<file path="src/rtl/pipe_ctrl_pkg.sv">
// -----------------------------------------------------------------------------
// pipe_ctrl_pkg
// Shared definitions for the pipeline hazard controller:
//   - hz_state_e : hazard FSM state (RUN / MD_WAIT)
//   - FWD_*      : EX operand forward-select codes
//   - CNT_W      : width of the mul/div wait-cycle counter
// -----------------------------------------------------------------------------
package pipe_ctrl_pkg;

    typedef enum logic [0:0] {
        ST_RUN     = 1'b0,
        ST_MD_WAIT = 1'b1
    } hz_state_e;

    localparam logic [1:0] FWD_RF  = 2'b00;
    localparam logic [1:0] FWD_WB  = 2'b01;
    localparam logic [1:0] FWD_MEM = 2'b10;

    // MD_TIMEOUT is limited to 255, so 8 bits cover every wait count.
    localparam int CNT_W = 8;

endpackage

</file>
<file path="src/rtl/forward_unit.sv">
// -----------------------------------------------------------------------------
// forward_unit
// Selects the source of one EX-stage operand. The memory-stage writer has
// priority over the writeback-stage writer because it holds the younger value.
// Writes to x0 are never forwarded.
// Ports:
//   rs_E_i        EX-stage source register
//   rd_M_i        MEM-stage destination,  RegWrite_M_i its write enable
//   rd_W_i        WB-stage destination,   RegWrite_W_i its write enable
//   fwd_o         FWD_MEM / FWD_WB / FWD_RF
// -----------------------------------------------------------------------------
module forward_unit
    import pipe_ctrl_pkg::*;
(
    input  logic [4:0] rs_E_i,
    input  logic [4:0] rd_M_i,
    input  logic       RegWrite_M_i,
    input  logic [4:0] rd_W_i,
    input  logic       RegWrite_W_i,
    output logic [1:0] fwd_o
);

    always_comb begin
        fwd_o = FWD_RF;
        if (RegWrite_M_i && (rd_M_i != 5'd0) && (rd_M_i == rs_E_i)) begin
            fwd_o = FWD_MEM;
        end else if (RegWrite_W_i && (rd_W_i != 5'd0) && (rd_W_i == rs_E_i)) begin
            fwd_o = FWD_WB;
        end
    end

endmodule

</file>
<file path="src/rtl/pipe_hazard_ctrl.sv">
// -----------------------------------------------------------------------------
// pipe_hazard_ctrl
// Hazard controller for a 5-stage pipeline: operand forwarding, load-use
// stalls, taken-branch flushes and a multi-cycle mul/div handshake with a
// timeout abort.
// Parameter:
//   MD_TIMEOUT       maximum MD_WAIT cycles before the op is aborted (2..255)
// Ports:
//   clk, reset_n     clock (rising edge), asynchronous active-low reset
//   rs1_D, rs2_D     decode-stage sources
//   rs1_E, rs2_E     execute-stage sources; rd_E, MemRead_E, RegWrite_E
//   rd_M/RegWrite_M  memory-stage writer; rd_W/RegWrite_W writeback writer
//   branch_taken_E   PC redirect resolved in EX
//   md_req_E/md_done mul/div request from EX / result valid from the unit
//   md_start         one-cycle mul/div launch pulse
//   StallF/D/E       hold PC, IF/ID, ID/EX;  FlushD/E bubble IF/ID, ID/EX
//   ForwardAE/BE     EX operand select;  md_timeout_err sticky timeout flag
// Optional build macro HAZARD_PERF_CNT_EN adds saturating 32-bit outputs
//   stall_cycles (cycles with StallD) and flush_count (cycles with FlushE).
// -----------------------------------------------------------------------------
module pipe_hazard_ctrl
    import pipe_ctrl_pkg::*;
#(
    parameter int MD_TIMEOUT = 64
) (
    input  logic       clk,
    input  logic       reset_n,
    input  logic [4:0] rs1_D,
    input  logic [4:0] rs2_D,
    input  logic [4:0] rs1_E,
    input  logic [4:0] rs2_E,
    input  logic [4:0] rd_E,
    input  logic       MemRead_E,
    input  logic       RegWrite_E,
    input  logic [4:0] rd_M,
    input  logic       RegWrite_M,
    input  logic [4:0] rd_W,
    input  logic       RegWrite_W,
    input  logic       branch_taken_E,
    input  logic       md_req_E,
    input  logic       md_done,
    output logic       md_start,
    output logic       StallF,
    output logic       StallD,
    output logic       StallE,
    output logic       FlushD,
    output logic       FlushE,
    output logic [1:0] ForwardAE,
    output logic [1:0] ForwardBE,
    output logic       md_timeout_err
`ifdef HAZARD_PERF_CNT_EN
    ,
    output logic [31:0] stall_cycles,
    output logic [31:0] flush_count
`endif
);

    localparam logic [CNT_W-1:0] CNT_LAST = CNT_W'(MD_TIMEOUT - 1);

    hz_state_e        state_q, state_d;
    logic [CNT_W-1:0] cnt_q, cnt_d;
    logic             md_issued_q, md_issued_d;
    logic             err_q, err_d;
    logic             load_use;

    // RegWrite_E does not affect hazard detection; it is part of the EX
    // control bundle only for interface completeness.
    logic             unused_regwrite_e;
    assign unused_regwrite_e = RegWrite_E;

    forward_unit u_fwd_a (
        .rs_E_i       (rs1_E),
        .rd_M_i       (rd_M),
        .RegWrite_M_i (RegWrite_M),
        .rd_W_i       (rd_W),
        .RegWrite_W_i (RegWrite_W),
        .fwd_o        (ForwardAE)
    );

    forward_unit u_fwd_b (
        .rs_E_i       (rs2_E),
        .rd_M_i       (rd_M),
        .RegWrite_M_i (RegWrite_M),
        .rd_W_i       (rd_W),
        .RegWrite_W_i (RegWrite_W),
        .fwd_o        (ForwardBE)
    );

    assign load_use = MemRead_E && (rd_E != 5'd0) &&
                      ((rd_E == rs1_D) || (rd_E == rs2_D));

    always_comb begin
        state_d  = state_q;
        cnt_d    = cnt_q;
        err_d    = err_q;
        md_start = 1'b0;
        StallF   = 1'b0;
        StallD   = 1'b0;
        StallE   = 1'b0;
        FlushD   = 1'b0;
        FlushE   = 1'b0;

        case (state_q)
            ST_RUN: begin
                // Branch wins over everything; an md op already launched for
                // the current EX instruction is not launched again.
                if (branch_taken_E) begin
                    FlushD = 1'b1;
                    FlushE = 1'b1;
                end else if (md_req_E && !md_issued_q) begin
                    md_start = 1'b1;
                    StallF   = 1'b1;
                    StallD   = 1'b1;
                    StallE   = 1'b1;
                    cnt_d    = '0;
                    state_d  = ST_MD_WAIT;
                end else if (load_use) begin
                    StallF = 1'b1;
                    StallD = 1'b1;
                    FlushE = 1'b1;
                end
            end
            ST_MD_WAIT: begin
                if (md_done) begin
                    state_d = ST_RUN;
                end else if (cnt_q == CNT_LAST) begin
                    // Abort: release the pipeline and drop the md instruction.
                    err_d   = 1'b1;
                    FlushE  = 1'b1;
                    state_d = ST_RUN;
                end else begin
                    StallF = 1'b1;
                    StallD = 1'b1;
                    StallE = 1'b1;
                    cnt_d  = cnt_q + 1'b1;
                end
            end
            default: state_d = ST_RUN;
        endcase

        if (md_start) begin
            md_issued_d = 1'b1;
        end else if (!md_req_E || FlushE) begin
            md_issued_d = 1'b0;
        end else begin
            md_issued_d = md_issued_q;
        end

        // Outputs are quiet while reset is held, independent of the inputs.
        if (!reset_n) begin
            md_start = 1'b0;
            StallF   = 1'b0;
            StallD   = 1'b0;
            StallE   = 1'b0;
            FlushD   = 1'b0;
            FlushE   = 1'b0;
        end
    end

    always_ff @(posedge clk or negedge reset_n) begin
        if (!reset_n) begin
            state_q     <= ST_RUN;
            cnt_q       <= '0;
            md_issued_q <= 1'b0;
            err_q       <= 1'b0;
        end else begin
            state_q     <= state_d;
            cnt_q       <= cnt_d;
            md_issued_q <= md_issued_d;
            err_q       <= err_d;
        end
    end

    assign md_timeout_err = err_q;

`ifdef HAZARD_PERF_CNT_EN
    logic [31:0] stall_cycles_q;
    logic [31:0] flush_count_q;

    always_ff @(posedge clk or negedge reset_n) begin
        if (!reset_n) begin
            stall_cycles_q <= '0;
            flush_count_q  <= '0;
        end else begin
            if (StallD && (stall_cycles_q != 32'hFFFF_FFFF)) begin
                stall_cycles_q <= stall_cycles_q + 32'd1;
            end
            if (FlushE && (flush_count_q != 32'hFFFF_FFFF)) begin
                flush_count_q <= flush_count_q + 32'd1;
            end
        end
    end

    assign stall_cycles = stall_cycles_q;
    assign flush_count  = flush_count_q;
`endif

endmodule

</file>
<file path="config.mk">
export PLATFORM = ihp-sg13g2
export DESIGN_NAME = pipe_hazard_ctrl
export DESIGN_NICKNAME = d
export VERILOG_FILES = /design/src/rtl/pipe_ctrl_pkg.sv /design/src/rtl/forward_unit.sv /design/src/rtl/pipe_hazard_ctrl.sv
export SDC_FILE = /design/constraint.sdc
export NUM_CORES = 1
export LEC_CHECK = 0
export BUFFER_PORTS_ARGS = -buffer_cell sg13g2_buf_4
export CAP_MARGIN = 20
export CORE_MARGIN = 17
export CORE_UTILIZATION = 29
export DETAILED_ROUTE_END_ITERATION = 10
export PLACE_DENSITY_LB_ADDON = 0.3
export SETUP_SLACK_MARGIN = 0.3
export SYNTH_ARGS = -nofsm -noshare
export SYNTH_HDL_FRONTEND = slang
export SYNTH_HIERARCHICAL = 1
export SYNTH_SLANG_ARGS = --single-unit
</file>
<file path="constraint.sdc">
create_clock -name clk -period 1.1 [get_ports clk]
set_input_delay 0.165 -clock clk [delete_from_list [all_inputs] [get_ports clk]]
set_output_delay 0.165 -clock clk [all_outputs]
set_load 0.05 [all_outputs]
</file>
### Yosys cells after proc, flatten, opt, wreduce, memory -nomap -nowiden

Index checks and enable logic that the tools add are counted.

| storage, ports and cells | value |
|---|---|
| flip-flop bits (word level) | 11 |
| input port bits | 44 |

| operators by class | value |
|---|---|
| muxes and demuxes | 33 |
| add/subtract/negate cells | 1 |
| reduce and logical (&&, ||, !) cells | 19 |
| equal/unequal tests | 11 |
| bitwise operators | 2 |

Operators by type and width:

| kind | number |
|---|---|
| 8-bit two-way mux | 4 |
| 5-bit == test | 6 |
| 1-bit two-way mux | 23 |
| 8-bit case mux with 2 select lines | 1 |
| 5-bit nonzero test | 3 |
| 1-bit logical AND | 9 |
| 8-bit by 1-bit adder with 8-bit output, second input constant | 1 |
| 8-bit by 6-bit == test with 1-bit output, second input constant | 1 |
| 2-bit != test, second input constant | 4 |
| 1-bit case mux with 2 select lines | 3 |
| 2-bit two-way mux | 2 |
| 4-bit AND reduction | 1 |
| 3-bit AND reduction | 1 |
| 1-bit logical NOT | 2 |
| 1-bit logical OR | 2 |
| 1-bit NOT | 2 |
| 2-bit nonzero test | 1 |

### Logic depth before layout (Yosys ltp)

| depth | value |
|---|---|
| word-level depth | 10 |
| mapped depth | 6 |

### By module

The synthesis kept the hierarchy.

By module, submodules not included:

| module | instances | area an instance (µm²) | cells each | sequential area each (µm²) |
|---|---|---|---|---|
| pipe_hazard_ctrl | 1 | 1342.7 | 89 | 538.9 |
| forward_unit | 2 | 257.6 | 20 | 0.0 |

### Worst setup path before layout

Ideal clock, no wire load.

| timing | value |
|---|---|
| path kind | register -> output |
| start | register cnt_q[0] |
| end | output port StallF |
| arrival time | 1.270 ns |
| required time | 0.935 ns |
| stages on the path, launching flop included | 7 |
| slack | -0.335 ns |
| buffers on the path | 1 |
| cells stage by stage | dfrbpq_1 nand3_1 nor4_2 nor2_1 nor2_1 a21oi_1 buf_1 |

| between the ends | value |
|---|---|
| cells in the longest elaborated chain, start to end | 5 |

RTL lines:

| item | line | text |
|---|---|---|
| start: declaration | pipe_hazard_ctrl.sv:61 | `logic [CNT_W-1:0] cnt_q, cnt_d;` |
| start signal: assignment | pipe_hazard_ctrl.sv:168 | `cnt_q <= cnt_d;` |
| 8-bit by 6-bit == test with 1-bit output | pipe_hazard_ctrl.sv:126 | `end else if (cnt_q == CNT_LAST) begin` |
| 1-bit two-way mux (2 in a row) | -- |  |
| 1-bit case mux with 2 select lines | -- |  |
| 1-bit two-way mux | -- |  |
| end: declaration | pipe_hazard_ctrl.sv:43 | `output logic StallF,` |

Every way passes these cells.

### Worst setup path after layout

| timing | value |
|---|---|
| start | register cnt_q[4] |
| end | output port StallD |

| between the ends | value |
|---|---|
| cells in the longest elaborated chain, start to end | 5 |

RTL lines:

| item | line | text |
|---|---|---|
| 8-bit by 6-bit == test with 1-bit output | pipe_hazard_ctrl.sv:126 |  |
| 1-bit two-way mux | pipe_hazard_ctrl.sv:126 |  |
| 1-bit two-way mux | pipe_hazard_ctrl.sv:124 | `if (md_done) begin` |
| 1-bit case mux with 2 select lines | pipe_hazard_ctrl.sv:103 | `case (state_q)` |
| 1-bit two-way mux | pipe_hazard_ctrl.sv:150 | `if (!reset_n) begin` |
| end: declaration | pipe_hazard_ctrl.sv:44 | `output logic StallD,` |

Every way passes these cells.

==> metrics.md <==
| Metric | Value |
|---|---|
| # DRC | `0` |
| Syn nets | `between 150 and 200` |
| Post-layout instance area | `3530 um^2` |
| Largest net degree at the start of global routing | `8` |
| Final Worst Setup Slack | `-0.205 ns` |
| Crit-path max FO | `4` |
| CORE AREA | `roughly 6000 um^2` |
| Rows | `20` |
| Fraction of layout cells with a size suffix above 1 | `0.421` |
| Setup violations, final | `10` |
| Initial antenna violation count | `0` |
| Placed inst area | `approximately 2800 um^2` |
| Antenna diode count | `0` |
| PwrDens | `about 370 nW/um^2` |
| Slew Viols, Final | `0` |
| I/O pin cnt | `between 50 and 60` |
| DR WL/cell | `approximately 27 um` |
| Initial core utilization | `0.308` |
| Total wire length | `between 6 and 7 mm` |
| CTS root buffer | `buf_4` |
| Crit path time final | `between 1 and 1.5 ns` |
| Synth Cell Area | `roughly 1900 um^2` |
| Fill cells | `just over 300` |
| DRT antenna net count | `0` |
| Status | `complete, but fails checks` |
| Avg Cell Area, Syn | `14.4 um^2` |
| Clk_skew | `0.00551 ns` |
| Final period util | `1.19` |
| Port bufs | `53` |
| Area Overhead vs Synth | `90.1%` |
| HPWL after DPL | `around 4.3 mm` |
| Crit path arrival time | `between 1 and 1.5 ns` |
| CP Launch Type | `register` |
| # H-tree levels | `1` |
| Yosys warns | `5` |
| Yosys cell types | `27` |
| GRT overflow | `0` |
| Iter 0 DRT Violations | `76` |
| Pins over their fanout limit | `0` |
| Metal3 WL | `roughly 2.4 mm` |
| Worst slew pin tran | `roughly 0.21 ns` |
| Die footprint | `around 13000 um^2` |
| Clock latency on the worst-skew pair | `0.17 ns` |
| Max-cap viol count | `0` |
| First-pass detailed-route iteration total | `4` |
| Die Span X | `around 110 um` |
| Cts bufs inserted | `3` |
| Clock-pin slew on the worst setup and hold paths | `about 0.05 ns` |
| Clock tree buffer depth | `2` |
| Final Wtd Congestion | `slightly below 0.6` |
| Seq/Total Area, Yosys | `0.290` |
| First-pass GRT wire length | `between 8 and 9 mm` |
| Via count | `about 1300` |
| Hold WS | `roughly 0.24 ns` |
| Worst EP required | `~0.94 ns` |
| Overall Global Routing Usage | `0.0600` |
| Crit end category | `output port` |
| Clock sinks | `11` |
| FF+latch count, synth | `11` |
| Highest metal used | `Metal4` |
| RSZ-0062 raised after global routing | `true` |
| Total Power | `~1.3 mW` |
| Max VDD drop | `around 1.5 mV` |
| Die height | `114 um` |
| Leak | `slightly below 200 nW` |
| Vias in the first global route | `~1300` |
| Routed Metal2 length | `about 3.5 mm` |
| Critical setup path kind | `reg2out` |
| Final hold violations | `0` |
| Max Freq | `between 0.7 and 0.8 GHz` |
| Clock tree from TritonCTS | `built` |
| DR WL Metal4 | `about 260 um` |
| Failing checks | `setup timing` |
| Cell count after synthesis | `about 130` |
| Class of the worst hold path | `in2reg` |
| Tapcells | `0` |
| Slew margin rel. | `0.915` |
| Vias/cell | `5.65` |
| NumNets Final | `273` |
## critical path, stage by stage, from the launching register on
cell and delay, ns:
dfrbpq_1 0.19, nand3_1 0.13, nor4_2 0.19, buf_1 0.12
nor2_2 0.04, o21ai_1 0.11, a21oi_2 0.07, buf_4 0.12
## report_power, final
group          switching, mW  total [mW]  internal [mW]
Sequential            0.0152       0.621          0.606
Clock                 0.0922       0.195          0.103
Combinational          0.204       0.482          0.279
Total                  0.311        1.30          0.988
## metrics by stage
stage	util	instances	worst slack, ns	TNS, ns
2_1_floorplan	-	129	-0.0936	-0.209
3_3_place_gp	0.465	203	-0.00679	-0.0163
3_5_place_dp	0.465	203	-0.0125	-0.0221
4_1_cts	0.535	221	-0.201	-1.24
5_1_grt	0.586	228	-0.290	-2.59
6_report	0.586	228	-0.205	-1.42
## registers in the layout, summed over array words and instances, names as in the netlist
signal,cells
md_issued_q,1
md_timeout_err,1
cnt_q,8
state_q,1
## routing by layer
| layer | up-vias | global-route usage |
|---|---|---|
| Metal1 | 660 | - |
| Metal2 | 591 | 0.161 |
| Metal3 | 38 | 0.0842 |
| Metal4 | 0 | 0.00518 |
| Metal5 | - | 0 |
## path summary, 6_finish.rpt
| check | start | end | slack [ns] | cells after the start |
|---|---|---|---|---|
| min in group asynchronous | reset_n | md_timeout_err$_DFFE_PN0P_ | 0.36 | 2 |
| max in group asynchronous | reset_n | cnt_q[6]$_DFFE_PN0P_ | 0.63 | 2 |
| max | cnt_q[4]$_DFFE_PN0P_ | StallD | -0.20 | 7 |
| min | branch_taken_E | md_issued_q$_DFFE_PN0P_ | 0.24 | 3 |
| max reg2reg | cnt_q[4]$_DFFE_PN0P_ | cnt_q[4]$_DFFE_PN0P_ | -0.17 | 11 |
| min reg2reg | md_timeout_err$_DFFE_PN0P_ | md_timeout_err$_DFFE_PN0P_ | 0.32 | 1 |
## layout make-up
cell class                 instances  area (um^2)  share of cell area
timing repair buffer              98         1580               0.448
multi-input combinational        112         1340               0.379
sequential                        11          544               0.154
clock buffer                       3         43.5              0.0123
inverter                           3         16.3             0.00462
clock inverter                     1         5.44             0.00154
## synth_stat cells
cell,count,area share
xor2_1,19,0.15
dfrbpq_1,11,0.29
o21ai_1,11,0.054
nor2_1,10,0.039
xnor2_1,10,0.078
nand2_1,8,0.031
nand3_1,8,0.039
nor3_1,8,0.039
a21oi_1,6,0.029
nor3_2,4,0.035
nor4_1,4,0.023
or2_1,4,0.020
and2_1,3,0.015
inv_1,3,0.0088
nor4_2,3,0.035
a21o_1,2,0.014
and4_1,2,0.016
buf_1,2,0.0078
nand3b_1,2,0.014
nor2b_1,2,0.0098
buf_8,1,0.013
mux2_1,1,0.0098
nand2_2,1,0.0059
nand2b_1,1,0.0049
nor2b_2,1,0.0068
or3_1,1,0.0068
or4_1,1,0.0078
## cell families (layout without fill, tap and decap cells)
| group | after synthesis | in the layout | synth area share |
|---|---|---|---|
| DFF | 11 | 11 | 0.290 |
| AOI/OAI and AO/OA | 19 | 19 | 0.0967 |
| and+or+nand+nor | 63 | 63 | 0.348 |
| buffers and inverters | 6 | 105 | 0.0293 |
| xor gates and xnor gates | 29 | 29 | 0.227 |
| muxes | 1 | 1 | 0.00977 |
## timing repair
item                                    4_1_cts  5_1_grt
resized for setup                            27       26
cloned                                        0        0
setup buffers                                14        7
endpoints found under the setup margin       21       21
pin swaps                                    23       21
hold buffers                                  0        0
## placed cells by master, fill, tap and decap left out, types with 6 or more instances in the layout
master / synthesis / routed
nor3_2: 4 / 7
dfrbpq_1: 11 / 8
buf_2: 0 / 6
buf_1: 2 / 34
xor2_1: 19 / 19
nand2_1: 8 / 7
xnor2_1: 10 / 10
buf_4: 0 / 34
o21ai_1: 11 / 11
nand3_1: 8 / 8
buf_8: 1 / 18
buf_16: 0 / 9
Note: power is estimated with default switching activity, not from simulation.
